==> config.mk <==
export PLATFORM = ihp-sg13g2
export DESIGN_NAME = log_lane_scheduler
export DESIGN_NICKNAME = d
export VERILOG_FILES = /design/src/rtl/log_lane_scheduler.sv
export SDC_FILE = /design/constraint.sdc
export NUM_CORES = 1
export LEC_CHECK = 0
export ABC_AREA = 1
export BUFFER_PORTS_ARGS = -buffer_cell sg13g2_buf_2
export CORE_MARGIN = 18
export CORE_UTILIZATION = 68
export CTS_CLUSTER_SIZE = 4
export DETAILED_ROUTE_END_ITERATION = 10
export HOLD_SLACK_MARGIN = 0.06
export PLACE_DENSITY = 0.89
export RECOVER_POWER = 25
export SLEW_MARGIN = 40
export SYNTH_ARGS = -nofsm -noshare
export SYNTH_HDL_FRONTEND = slang
export SYNTH_SLANG_ARGS = --single-unit
==> constraint.sdc <==
create_clock -name clk -period 10.8 [get_ports clk]
set_clock_uncertainty 0.1 [all_clocks]
set_input_delay 3.24 -clock clk [delete_from_list [all_inputs] [get_ports clk]]
set_output_delay 3.24 -clock clk [all_outputs]
set_load 0.01 [all_outputs]
==> src/rtl/log_lane_scheduler.sv <==
// Log lane scheduler: owns the per-lane speed dividers, rescales them on a
// level change (one lane per cycle) and issues one-cycle move ticks per lane.
//
// Handshake: level_load is a single-cycle pulse. It is accepted in every
// state and takes priority over everything else. busy is high for the
// six cycles that follow while the dividers are rewritten. There is no
// ready/valid back-pressure: the caller watches busy and running.
module log_lane_scheduler #(
    parameter int         NUM_LANES   = 6,
    parameter int         DIV_W       = 24,
    parameter int         BASE_DIV0   = 200000,
    parameter int         BASE_DIV1   = 90000,
    parameter int         BASE_DIV2   = 275000,
    parameter int         BASE_DIV3   = 190000,
    parameter int         BASE_DIV4   = 350000,
    parameter int         BASE_DIV5   = 150000,
    parameter logic [5:0] DIR_MASK    = 6'b100110,
    parameter int         SCALE_SHIFT = 4,
    parameter int         MAX_LEVEL   = 8,
    parameter int         MIN_DIV     = 1000
) (
    input  logic                 clk,
    input  logic                 reset_n,
    input  logic [3:0]           level,
    input  logic                 level_load,
    input  logic                 run_en,
    input  logic                 pause,
    output logic [NUM_LANES-1:0] tick,
    output logic [NUM_LANES-1:0] dir,
    output logic                 busy,
    output logic                 running,
    output logic [3:0]           cur_level,
    input  logic [2:0]           div_rd_sel,
    output logic [DIV_W-1:0]     div_rd_data
);

    // Divider arithmetic is carried out with 4 guard bits.
    localparam int EXT_W = DIV_W + 4;

    localparam logic [DIV_W-1:0] BASE_DIV [NUM_LANES] = '{
        DIV_W'(BASE_DIV0), DIV_W'(BASE_DIV1), DIV_W'(BASE_DIV2),
        DIV_W'(BASE_DIV3), DIV_W'(BASE_DIV4), DIV_W'(BASE_DIV5)
    };

    localparam logic [2:0] LAST_IDX = 3'(NUM_LANES - 1);

    typedef enum logic [1:0] {
        IDLE  = 2'd0,
        LOAD  = 2'd1,
        RUN   = 2'd2,
        PAUSE = 2'd3
    } state_t;

    state_t               state;
    logic [2:0]           load_idx;
    logic [DIV_W-1:0]     eff_div [NUM_LANES];
    logic [DIV_W-1:0]     cnt     [NUM_LANES];
    logic [NUM_LANES-1:0] term;
    logic [EXT_W-1:0]     base_ext;
    logic [EXT_W-1:0]     step_ext;
    logic [EXT_W-1:0]     d_ext;
    logic [EXT_W-1:0]     new_div;

    // Requested levels above MAX_LEVEL scale as MAX_LEVEL.
    function automatic logic [3:0] clamp_level(input logic [3:0] l);
        if (int'(l) > MAX_LEVEL) begin
            return 4'(MAX_LEVEL);
        end
        return l;
    endfunction

    assign dir = DIR_MASK;

    // Scaled divider for the lane currently being rewritten, floored at MIN_DIV.
    always_comb begin
        base_ext = EXT_W'(BASE_DIV[load_idx]);
        step_ext = base_ext >> SCALE_SHIFT;
        d_ext    = base_ext - step_ext * EXT_W'(cur_level);
        new_div  = (d_ext < EXT_W'(MIN_DIV)) ? EXT_W'(MIN_DIV) : d_ext;
    end

    // Terminal count per lane: the counter wraps after eff_div cycles.
    always_comb begin
        term = '0;
        for (int i = 0; i < NUM_LANES; i++) begin
            term[i] = (cnt[i] == eff_div[i] - DIV_W'(1));
        end
    end

    // Divider readback; lane numbers past the last lane read as zero.
    always_comb begin
        div_rd_data = '0;
        if (int'(div_rd_sel) < NUM_LANES) begin
            div_rd_data = eff_div[div_rd_sel];
        end
    end

    // Sequencer: state, dividers, lane counters and registered outputs.
    always_ff @(posedge clk or negedge reset_n) begin
        if (!reset_n) begin
            state     <= IDLE;
            tick      <= '0;
            busy      <= 1'b0;
            running   <= 1'b0;
            cur_level <= 4'd0;
            load_idx  <= 3'd0;
            for (int i = 0; i < NUM_LANES; i++) begin
                eff_div[i] <= BASE_DIV[i];
                cnt[i]     <= '0;
            end
        end else begin
            // Ticks and status only survive a cycle when restated below.
            tick    <= '0;
            busy    <= 1'b0;
            running <= 1'b0;
            if (level_load) begin
                // A new level always restarts the rewrite from lane 0.
                state     <= LOAD;
                busy      <= 1'b1;
                cur_level <= clamp_level(level);
                load_idx  <= 3'd0;
                for (int i = 0; i < NUM_LANES; i++) begin
                    cnt[i] <= '0;
                end
            end else begin
                case (state)
                    IDLE: begin
                        if (run_en) begin
                            state   <= RUN;
                            running <= 1'b1;
                        end
                    end
                    LOAD: begin
                        eff_div[load_idx] <= new_div[DIV_W-1:0];
                        if (load_idx == LAST_IDX) begin
                            load_idx <= 3'd0;
                            if (run_en) begin
                                state   <= RUN;
                                running <= 1'b1;
                            end else begin
                                state <= IDLE;
                            end
                        end else begin
                            load_idx <= load_idx + 3'd1;
                            busy     <= 1'b1;
                        end
                    end
                    RUN: begin
                        if (!run_en) begin
                            state <= IDLE;
                            for (int i = 0; i < NUM_LANES; i++) begin
                                cnt[i] <= '0;
                            end
                        end else if (pause) begin
                            // Counters hold so the resumed period is not cut short.
                            state <= PAUSE;
                        end else begin
                            running <= 1'b1;
                            for (int i = 0; i < NUM_LANES; i++) begin
                                if (term[i]) begin
                                    cnt[i]  <= '0;
                                    tick[i] <= 1'b1;
                                end else begin
                                    cnt[i] <= cnt[i] + DIV_W'(1);
                                end
                            end
                        end
                    end
                    PAUSE: begin
                        if (!run_en) begin
                            state <= IDLE;
                            for (int i = 0; i < NUM_LANES; i++) begin
                                cnt[i] <= '0;
                            end
                        end else if (!pause) begin
                            state   <= RUN;
                            running <= 1'b1;
                        end
                    end
                    default: begin
                        state <= IDLE;
                    end
                endcase
            end
        end
    end

endmodule

==> summary.md, run 1 <==
| Metric | Value |
|---|---|
| WHS Endpoint | `eff_div[85]` |
| FILL cells | `approximately 1800` |
| CP max FO | `8` |
| Commonest non-fill, non-tap cell in the layout | `nor2_1` |
| Synth area leaders | `dfrbpq_1 (40%), xnor2_1 (10%), nor2_1 (7.1%)` |
| Clk sinks | `~280` |
| Period utilization | `between 70% and 80%` |
| Seq/Total Area, Yosys | `around two fifths` |
| Largest family of logic cells by synthesized area | `simple AND/OR/NAND/NOR gates` |
| Clk pwr share | `~30%` |
| Proportion of synthesized area in mux cells | `less than 1%` |
| GRT Total Usage | `roughly 16%` |
| Grt ovf | `0` |
| Max-fanout violation count | `1` |
| Worst hold path depth | `2` |
| Pre-CTS setup slack | `~3 ns` |
| Max-Cap Viols | `0` |
| Post_cts resized | `0` |
| Total power divided by cell area | `roughly 160 nW/µm²` |
| Vias in the first global route | `between 15000 and 20000` |
| Placed instance count | `approximately 2500` |
| Total wire length | `just over 80 mm` |
| Worst Max-Slew Pin Slew | `approximately 0.80 ns` |
| Max Slew Vio Count | `0` |
| Flop-to-flop setup slack | `between 6 and 7 ns` |
| Die height | `259 µm` |
| Io pins | `between 50 and 60` |
| Antenna viol nets, final | `0` |
| Nets@finish | `~2600` |
| Compound-cell area share of the yosys netlist | `a little over a tenth` |
| Final Hold Viols | `0` |
| XOR/XNOR share of the synthesized area | `between 10% and 20%` |
| Final Critical Period | `7.87 ns` |
| Internal power | `~3.7 mW` |
| RSZ-0062 raised after global routing | `no` |
| Row count | `between 50 and 60` |
| Distinct cell type count after synthesis | `37` |
| Violated checks | `fanout limit` |
| Setup TNS | `0 ns` |
| H-tree Lvls | `4` |
| Max Freq | `approximately 130 MHz` |
| Status | `finished, violations left` |
| Full die area | `between 60000 and 70000 µm²` |
| Post-Layout Cell Count | `about 2600` |
| Syn-to-layout area delta | `11.8%` |
| CTS clk-pin slew, worst paths | `0.02 ns` |
| Most frequent cells in the layout | `nor2_1 (328), nand2_1 (306), inv_1 (288), dfrbpq_1 (275), xnor2_1 (233)` |
| Worst Reg-to-Reg Cells | `22` |
| Reg2Reg Capture Point | `cnt[118]` |
| Setup crit start kind | `input port` |
| Clock Path Buffers | `3` |
| #FFs+latches synth | `275` |
| Share of post-route cells with drive strength above 1 | `under 10%` |
| Seq pwr share | `between 30% and 40%` |
| Postcts setup bufs | `0` |
| Rel. slew slack | `around two thirds` |
| Starting Density | `between 60 and 70%` |
| DRT iter0 DRCs | `2018` |
| PortBufs | `between 40 and 50` |
| Worst hold path type | `flop to flop` |
| Footprint of the multi-input gates | `16700 µm²` |
| Die X | `259 µm` |
| Antenna Cells | `0` |
| Post-Syn Instances | `between 2000 and 3000` |
| Register area | `13500 µm²` |
| NetSw | `about 2.3 mW` |
| WP data required | `7.46 ns` |
| Initial antenna violation count | `0` |
| Placer Congestion | `~0.60` |
| CP arrival | `between 4 and 5 ns` |
| Simple-Gate Fraction of Synth Area | `28.0%` |
| Synth warnings | `1` |
| Worst vdd ir | `about 14 mV` |
| TritonCTS Buffers | `86` |
| Hold path startpoint | `eff_div[85]` |
| Worst skew pair latency | `around 0.40 ns` |
| Combinational fraction of design power | `38.6%` |
| Yosys top cell by area | `dfrbpq_1` |
| DR pass1 iterations | `5` |
| Top-area cell type share of the netlist area | `between 40 and 50%` |
| CP Capture Type | `output pin` |
| P_leak | `1020 nW` |
| CTS Hold Buffers Added | `0` |
| CTS tree | `done` |
| RR Startpoint | `eff_div[97]` |
| Ys flop type | `dfrbpq_1` |
| DPL Wire Length | `about 54 mm` |
| Largest net degree at the start of global routing | `17` |
| Critical path class | `input port to output pin` |
| Sw Ratio | `38.0%` |
| Synthesized area | `33700 µm²` |
| PnR worst setup slack | `2.93 ns` |
| Syn Area/Cell | `13.3 µm²` |
| Final setup fails | `0` |
| Avg WL per Cell | `30.6 µm` |
| # DRC | `0` |
| Root buf cell | `buf_8` |
| Vias | `between 15000 and 20000` |
| First-pass GRT wire length | `122 mm` |
| Core area | `slightly below 50000 µm²` |
| TAP cells | `0` |
| Vias/cell | `7.07` |
| CP Launch Point | `div_rd_sel[0]` |
-- critical path, cell delays in order --
cell      delay (ns)
buf_2           0.10
inv_1           0.14
buf_1           0.18
buf_1           0.18
buf_1           0.21
a21oi_1         0.11
o21ai_1         0.06
a21oi_1         0.10
nand2b_1        0.11
buf_2           0.10
-- power groups by stage --
stage	Combinational, mW	Sequential (mW)	Clock, mW
2_1_floorplan	1.63	1.76	0
6_report	2.30	1.90	1.76
4_1_cts	2.22	1.89	1.75
5_1_grt	2.46	1.91	1.80
3_3_place_gp	2.03	1.89	0
3_5_place_dp	2.12	1.89	0
-- worst max path at each step --
stage                            endpoint  slack (ns)  depth (start not counted)
after detailed placement  div_rd_data[17]        3.03                         10
after CTS                 div_rd_data[16]        3.00                         10
after global placement    div_rd_data[11]        3.10                         10
after global routing       div_rd_data[6]        2.85                         10
final                      div_rd_data[6]        2.93                         10
after floorplan           div_rd_data[10]        3.46                          7
-- registers in the layout, summed over array words and instances (netlist names) --
signal and flops:
busy 1, tick 6, load_idx 3, cur_level 4
cnt 144, running 1, eff_div 114, state 2
-- routing by layer --
metal | routed length, µm | GRT usage [%] | vias to the layer above
Metal5 | 260 | 0 | -
Metal4 | 13600 | 5.27 | 43
Metal3 | 29800 | 20.4 | 1652
Metal2 | 37000 | 39.3 | 8488
Metal1 | - | - | 8435
-- synthesized netlist by cell type (11+ instances only) --
library cell  number
buf_1            132
nor3_1           117
buf_8             13
and2_1            24
nand2_1          305
xnor2_1          233
nor3_2            12
buf_4             17
nand3_1          115
nand4_1           39
nor2_2            18
nand2b_1          68
o21ai_1          153
nor2b_1           47
nor2_1           328
dfrbpq_1         275
buf_2             25
nor4_1            17
xor2_1            22
inv_2             11
inv_1            286
a21oi_1          216
and3_1            13
-- area by class of cell --
cell class | count | share of cell area [%]
Multi-Input combinational cell | 1773 | 44.4
Tie cell | 11 | 0.212
Timing Repair Buffer | 178 | 3.57
Sequential cell | 275 | 35.8
Inverter | 299 | 4.41
Clock inverter | 1 | 0.0145
Clock buffer | 97 | 11.6
-- kinds of logic (layout without fill, tap and decap cells) --
kind of cell              Yosys count  after routing
and+or+nand+nor                  1131           1131
muxes                               3              3
xor gates and xnor gates          255            255
buffers and inverters             487            575
DFF                               275            275
AOI/OAI and AO/OA                 384            384
other                               2             11
-- metrics by stage --
step	area (µm²)	power [mW]	hold slack, ns	utilization, %
global route	37700	6.17	0.215	77.3
finish	37700	5.96	0.205	77.3
global placement	33300	3.92	0.183	68.4
detailed placement	33300	4.01	0.190	68.4
CTS	37700	5.87	0.202	77.4
floorplan	33700	3.39	0.170	-
Note: power is estimated with default switching activity, not from simulation.
==> run 2, diff against run 1 <==
--- a/config.mk
+++ b/config.mk
@@ -8,11 +8,11 @@
 export ABC_AREA = 1
 export BUFFER_PORTS_ARGS = -buffer_cell sg13g2_buf_2
 export CORE_MARGIN = 18
-export CORE_UTILIZATION = 68
+export CORE_UTILIZATION = 57
 export CTS_CLUSTER_SIZE = 4
 export DETAILED_ROUTE_END_ITERATION = 10
 export HOLD_SLACK_MARGIN = 0.06
-export PLACE_DENSITY = 0.89
+export PLACE_DENSITY = 0.79
 export RECOVER_POWER = 25
 export SLEW_MARGIN = 40
 export SYNTH_ARGS = -nofsm -noshare
==> constraint.sdc (replaced) <==
create_clock -name clk -period 6.8 [get_ports clk]
set_clock_uncertainty 0.1 [all_clocks]
set_input_delay 2.04 -clock clk [delete_from_list [all_inputs] [get_ports clk]]
set_output_delay 2.04 -clock clk [all_outputs]
set_load 0.01 [all_outputs]
==> run 2 against run 1 <==
Effect of this change: the flow still finishes with violations (fanout limit); sequential cell count unchanged; combinational power rose by 53%; critical path depth is the same; clock power grew 57%; sequential share of layout area is essentially flat; cell area about the same; hold slack worse by 0.0025 ns; sequential power is 58% higher; routed wire length fell by 12%; core utilization decreased by 13 points; worst setup slack worse by 1.5 ns; critical path type unchanged; largest cell class unchanged.
==> summary.md, run 2 (synthesis results as in run 1) <==
| Metric | Value |
|---|---|
| Status | `finished, violations left` |
| Violated checks | `fanout limit` |
| Total wire length | `70.6 mm` |
| CP Capture Type | `output pin` |
| Io pins | `54` |
| Largest net degree at the start of global routing | `17` |
| Commonest non-fill, non-tap cell in the layout | `nor2_1` |
| Utilization after layout | `roughly 64%` |
| Antenna viol nets, final | `0` |
| Syn-to-layout area delta | `11.8%` |
| Vias/cell | `approximately 6.5` |
| Post_cts resized | `0` |
| Critical path class | `input port to output pin` |
| CTS tree | `done` |
| Worst hold path type | `flop to flop` |
| WP data required | `4.66 ns` |
| Die X | `279 µm` |
| Root buf cell | `buf_8` |
| # DRC | `0` |
| CP max FO | `8` |
| CTS Hold Buffers Added | `0` |
| Starting Density | `a little under three fifths` |
| Total power divided by cell area | `around 250 nW/µm²` |
| Max stage delay on crit path | `~0.18 ns` |
| Top Registers | `cnt: 144 flops, eff_div: 114 flops, tick: 6 flops` |
| Grt ovf | `0` |
| Rel. slew slack | `about two thirds` |
| RSZ-0062 raised after global routing | `no` |
| Max-fanout violation count | `1` |
| Footprint of the multi-input gates | `around 17000 µm²` |
| Vias | `17000` |
| P_leak | `1580 nW` |
| Clock Path Buffers | `3` |
| Buf/Inv on CP | `6` |
| PortBufs | `42` |
| Max Freq | `between 150 and 200 MHz` |
| Worst Max-Slew Pin Slew | `~0.8 ns` |
| CTS clk-pin slew, worst paths | `about 0.02 ns` |
| TritonCTS Buffers | `86` |
| GRT Total Usage | `between 10% and 20%` |
| Postcts setup bufs | `0` |
| Fin Hold WS | `0.203 ns` |
| Final Critical Period | `roughly 5.4 ns` |
| CP cell instances | `buf_2 > buf_1 > buf_1 > buf_1 > buf_1 > a21oi_1 > o21ai_1 > a21oi_1 > nand2b_1 > buf_2` |
| Share of post-route cells with drive strength above 1 | `7.27%` |
| Most Frequent Cell on Critical Path | `buf_1` |
| Slowest stage cell, crit path | `buf_1` |
| Setup crit start kind | `input port` |
| Initial antenna violation count | `0` |
| FILL cells | `around 2900` |
| Setup TNS | `0 ns` |
| Clk sinks | `between 200 and 300` |
| Post-Layout Cell Count | `2629` |
| Worst vdd ir | `8.23 mV` |
| Core area | `58600 µm²` |
| Number of flip-flops under the largest register name | `about 140` |
| TAP cells | `0` |
| Avg WL per Cell | `26.9 µm` |
| Worst skew pair latency | `0.40 ns` |
| Register area | `roughly 13000 µm²` |
| First-pass GRT wire length | `between 100 and 150 mm` |
| Largest Register | `cnt` |
| CP arrival | `approximately 3.3 ns` |
| Placer Congestion | `roughly 0.56` |
| Final setup fails | `0` |
| Max Slew Vio Count | `0` |
| H-tree Lvls | `4` |
| Antenna Cells | `0` |
| Final Hold Viols | `0` |
| DPL Wire Length | `52.6 mm` |
| Crit-path leading delay family | `buffers and inverters` |
| Total chip power | `9.29 mW` |
| Row count | `64` |
| Vias in the first global route | `approximately 16000` |
| Die height | `~280 µm` |
| DR pass1 iterations | `5` |
| DRT iter0 DRCs | `roughly 1400` |
| Placed instance count | `roughly 2500` |
| Period utilization | `79.6%` |
| Full die area | `77900 µm²` |
| Most frequent cells in the layout | `nor2_1 (328), nand2_1 (306), inv_1 (288), dfrbpq_1 (275), xnor2_1 (233)` |
| Nets@finish | `about 2600` |
| Max-Cap Viols | `0` |
==> run 2: metal layers <==
layer   vias up  GRT usage, %  wire [µm]
Metal1     8440             -          -
Metal2     7734          29.8      35600
Metal3      782          16.9      28100
Metal4        9          2.23       6790
Metal5        -             0        122
==> run 2: worst paths after layout <==
kind                       slack (ns)          start  depth (start not counted)              end
max reg2reg                      3.15    load_idx[0]                         32      eff_div[41]
min reg2reg                      0.20    eff_div[85]                          2      eff_div[85]
min in group asynchronous        2.05        reset_n                          2          cnt[10]
min                              0.20    eff_div[85]                          2      eff_div[85]
max                              1.39  div_rd_sel[0]                         10  div_rd_data[14]
max in group asynchronous        3.46        reset_n                          7          tick[0]
==> run 2: worst register-to-register path: cells and delay by family, from the launching register on <==
| family | cells | stage delay (ns) |
|---|---|---|
| simple gates | 22 | 1.87 |
| buf+inv | 6 | 0.59 |
| xor+xnor | 1 | 0.41 |
| compound gates | 3 | 0.34 |
| flops | 1 | 0.21 |
==> run 2: metrics by stage <==
step	worst slack [ns]	cell area (µm²)
floorplan	1.86	33700
global placement	1.50	33300
detailed placement	1.45	33300
CTS	1.44	37700
global route	1.32	37600
finish	1.39	37600
==> run 2: where the power goes <==
part	switching (mW)	total, mW	internal, mW
Sequential	0.309	3.00	2.69
Clock	0.718	2.77	2.05
Combinational	2.40	3.52	1.12
Total	3.42	9.29	5.87
==> run 2: layout make-up <==
class	count	area share, %
multi-input combinational	1773	44.4
sequential	275	35.8
clock buffer	97	11.6
inverter	299	4.41
timing repair buffer	173	3.53
tie	11	0.212
clock inverter	1	0.0145
==> run 3, diff against run 2 <==
--- a/config.mk
+++ b/config.mk
@@ -8,11 +8,11 @@
 export ABC_AREA = 1
 export BUFFER_PORTS_ARGS = -buffer_cell sg13g2_buf_2
 export CORE_MARGIN = 18
-export CORE_UTILIZATION = 57
+export CORE_UTILIZATION = 63
 export CTS_CLUSTER_SIZE = 4
 export DETAILED_ROUTE_END_ITERATION = 10
 export HOLD_SLACK_MARGIN = 0.06
-export PLACE_DENSITY = 0.79
+export PLACE_DENSITY = 0.83
 export RECOVER_POWER = 25
 export SLEW_MARGIN = 40
 export SYNTH_ARGS = -nofsm -noshare
==> constraint.sdc (replaced) <==
create_clock -name clk -period 5.1 [get_ports clk]
set_clock_uncertainty 0.1 [all_clocks]
set_input_delay 1.53 -clock clk [delete_from_list [all_inputs] [get_ports clk]]
set_output_delay 1.53 -clock clk [all_outputs]
set_load 0.01 [all_outputs]
==> run 3 against run 2 <==
Effect of this change: the flow still finishes with violations (fanout limit); routed wire length increased by 1.9%; sequential cell count unchanged; clock power rose by 34%; register-to-register slack got worse by 1.9 ns; power is 34% higher; via count is 3.0% higher; critical endpoint is now div_rd_data[3]; largest power group unchanged; highest routed layer unchanged.
==> summary.md, run 3 (synthesis results as in run 1) <==
| Metric | Value |
|---|---|
| Status | `finished, violations left` |
| Violated checks | `fanout limit` |
| Worst Reg-to-Reg Cells | `24` |
| TritonCTS Buffers | `between 80 and 90` |
| Clk pwr share | `approximately 30%` |
| Postcts setup bufs | `0` |
| Share of post-route cells with drive strength above 1 | `7.25%` |
| Commonest non-fill, non-tap cell in the layout | `nor2_1` |
| Flop-to-flop setup slack | `between 1 and 1.5 ns` |
| Nets@finish | `roughly 2600` |
| Max Slew Vio Count | `0` |
| DRT iter0 DRCs | `between 1000 and 1500` |
| CTS Hold Buffers Added | `0` |
| Max Freq | `around 230 MHz` |
| Final Critical Period | `about 4.4 ns` |
| Seq pwr share | `between 30% and 40%` |
| NetSw | `about 4.6 mW` |
| Setup TNS | `0 ns` |
| Top Registers | `cnt: 144 flops, eff_div: 114 flops, tick: 6 flops` |
| First-pass GRT wire length | `between 100 and 150 mm` |
| Antenna viol nets, final | `0` |
| Syn-to-layout area delta | `11.9%` |
| Max stage delay on crit path | `roughly 0.2 ns` |
| Post_cts resized | `0` |
| Clock Path Buffers | `3` |
| CTS tree | `done` |
| Antenna Cells | `0` |
| GRT Metal4 Usage | `2.19%` |
| Die X | `between 200 and 300 µm` |
| Total power divided by cell area | `329 nW/µm²` |
| Vias | `~17000` |
| Starting Density | `64.3%` |
| Io pins | `54` |
| P_leak | `1200 nW` |
| Sw Ratio | `between 30% and 40%` |
| Placer Congestion | `0.565` |
| Crit-path leading delay family | `buffers and inverters` |
| Full die area | `slightly above 70000 µm²` |
| RR Startpoint | `eff_div[1]` |
| H-tree Lvls | `4` |
| Root buf cell | `buf_8` |
| Worst hold path depth | `2` |
| Most Frequent Cell on Critical Path | `buf_1` |
| PortBufs | `42` |
| Utilization after layout | `71.9%` |
| RSZ-0062 raised after global routing | `no` |
| Vias in the first global route | `roughly 17000` |
| Total wire length | `about 70 mm` |
| CTS clk-pin slew, worst paths | `about 0.02 ns` |
| Core area | `between 50000 and 60000 µm²` |
| Grt ovf | `0` |
| Vias/cell | `between 6 and 7` |
| Hold path startpoint | `eff_div[111]` |
| Max-Cap Viols | `0` |
| DPL Wire Length | `between 50 and 60 mm` |
| Number of flip-flops under the largest register name | `around 140` |
| Period utilization | `~86%` |
| CP cell instances | `buf_2 > buf_1 > buf_1 > buf_1 > buf_1 > a21oi_1 > o21ai_1 > nand2b_1 > buf_2` |
| Critical path depth | `9` |
| Final Hold Viols | `0` |
| Fin Hold WS | `0.189 ns` |
| WHS Endpoint | `eff_div[111]` |
| Avg WL per Cell | `~27 µm` |
| Clk sinks | `~280` |
| CP Capture Type | `output pin` |
| GR peak layer | `Metal2` |
| CP max FO | `8` |
| Row count | `60` |
| Critical path class | `input port to output pin` |
| Combinational fraction of design power | `between 30% and 40%` |
| Most frequent cells in the layout | `nor2_1 (328), nand2_1 (306), inv_1 (288), dfrbpq_1 (275), xnor2_1 (233)` |
| Reg2Reg Capture Point | `cnt[5]` |
| Final setup fails | `0` |
| TAP cells | `0` |
| Worst hold path type | `flop to flop` |
| Worst Max-Slew Pin Slew | `approximately 0.72 ns` |
| Worst vdd ir | `16.0 mV` |
| DR pass1 iterations | `6` |
| Worst skew pair latency | `roughly 0.40 ns` |
| WP data required | `between 3 and 4 ns` |
| # DRC | `0` |
| Largest net degree at the start of global routing | `17` |
| Rel. slew slack | `between 70% and 80%` |
| CP arrival | `about 2.7 ns` |
| Metal3 Usage GRT | `a little under a fifth` |
| Buf/Inv on CP | `6` |
| Die height | `approximately 270 µm` |
| Initial antenna violation count | `0` |
| GRT Total Usage | `a little over an eighth` |
| Slowest stage cell, crit path | `buf_1` |
| Largest Register | `cnt` |
| Max-fanout violation count | `1` |
| Internal power | `7.83 mW` |
| Metal2 global-route usage | `approximately 33%` |
| Setup crit start kind | `input port` |
## run 3: area by class of cell
type                       count  area (µm²)
clock buffer                  97        4380
fill                        2285       14700
sequential                   275       13500
timing repair buffer         178        1360
tie                           11        79.8
multi-input combinational   1773       16700
inverter                     299        1660
clock inverter                 1        5.44
## run 3: tightest hold or removal path, delay by kind of cell (launching register included)
family | cells | cell delay [ns]
flops | 1 | 0.17
simple gates | 2 | 0.08
## run 3: worst max path at each step
| stage | from | end | slack (ns) |
|---|---|---|---|
| 6_report | div_rd_sel[0] | div_rd_data[3] | 0.73 |
| 5_1_grt | level_load | cnt[143] | 0.43 |
| 2_1_floorplan | level_load | cnt[119] | 1.18 |
| 3_3_place_gp | div_rd_sel[0] | div_rd_data[15] | 0.84 |
| 3_5_place_dp | level_load | cnt[119] | 0.68 |
| 4_1_cts | div_rd_sel[0] | div_rd_data[15] | 0.73 |
## run 3: per-stage QoR
stage | std cells | total power [mW] | area (µm²) | worst slack, ns
5_1_grt | 2634 | 13.0 | 37700 | 0.431
6_report | 2634 | 12.4 | 37700 | 0.726
2_1_floorplan | 2546 | 7.18 | 33700 | 1.18
3_3_place_gp | 2536 | 8.37 | 33300 | 0.845
4_1_cts | 2634 | 12.3 | 37700 | 0.733
3_5_place_dp | 2536 | 8.51 | 33300 | 0.678
## run 3: power by group through the flow
stage | sequential (mW) | combinational (mW) | clock, mW
finish | 3.97 | 4.73 | 3.71
global route | 4.00 | 5.21 | 3.80
CTS | 3.95 | 4.63 | 3.70
detailed placement | 3.96 | 4.56 | 0
global placement | 3.95 | 4.43 | 0
floorplan | 3.72 | 3.46 | 0
## run 3: per-layer routing
layer	vias up	routed length, µm
Metal5	-	54
Metal4	13	8010
Metal3	1018	28700
Metal2	8005	35300
Metal1	8435	-
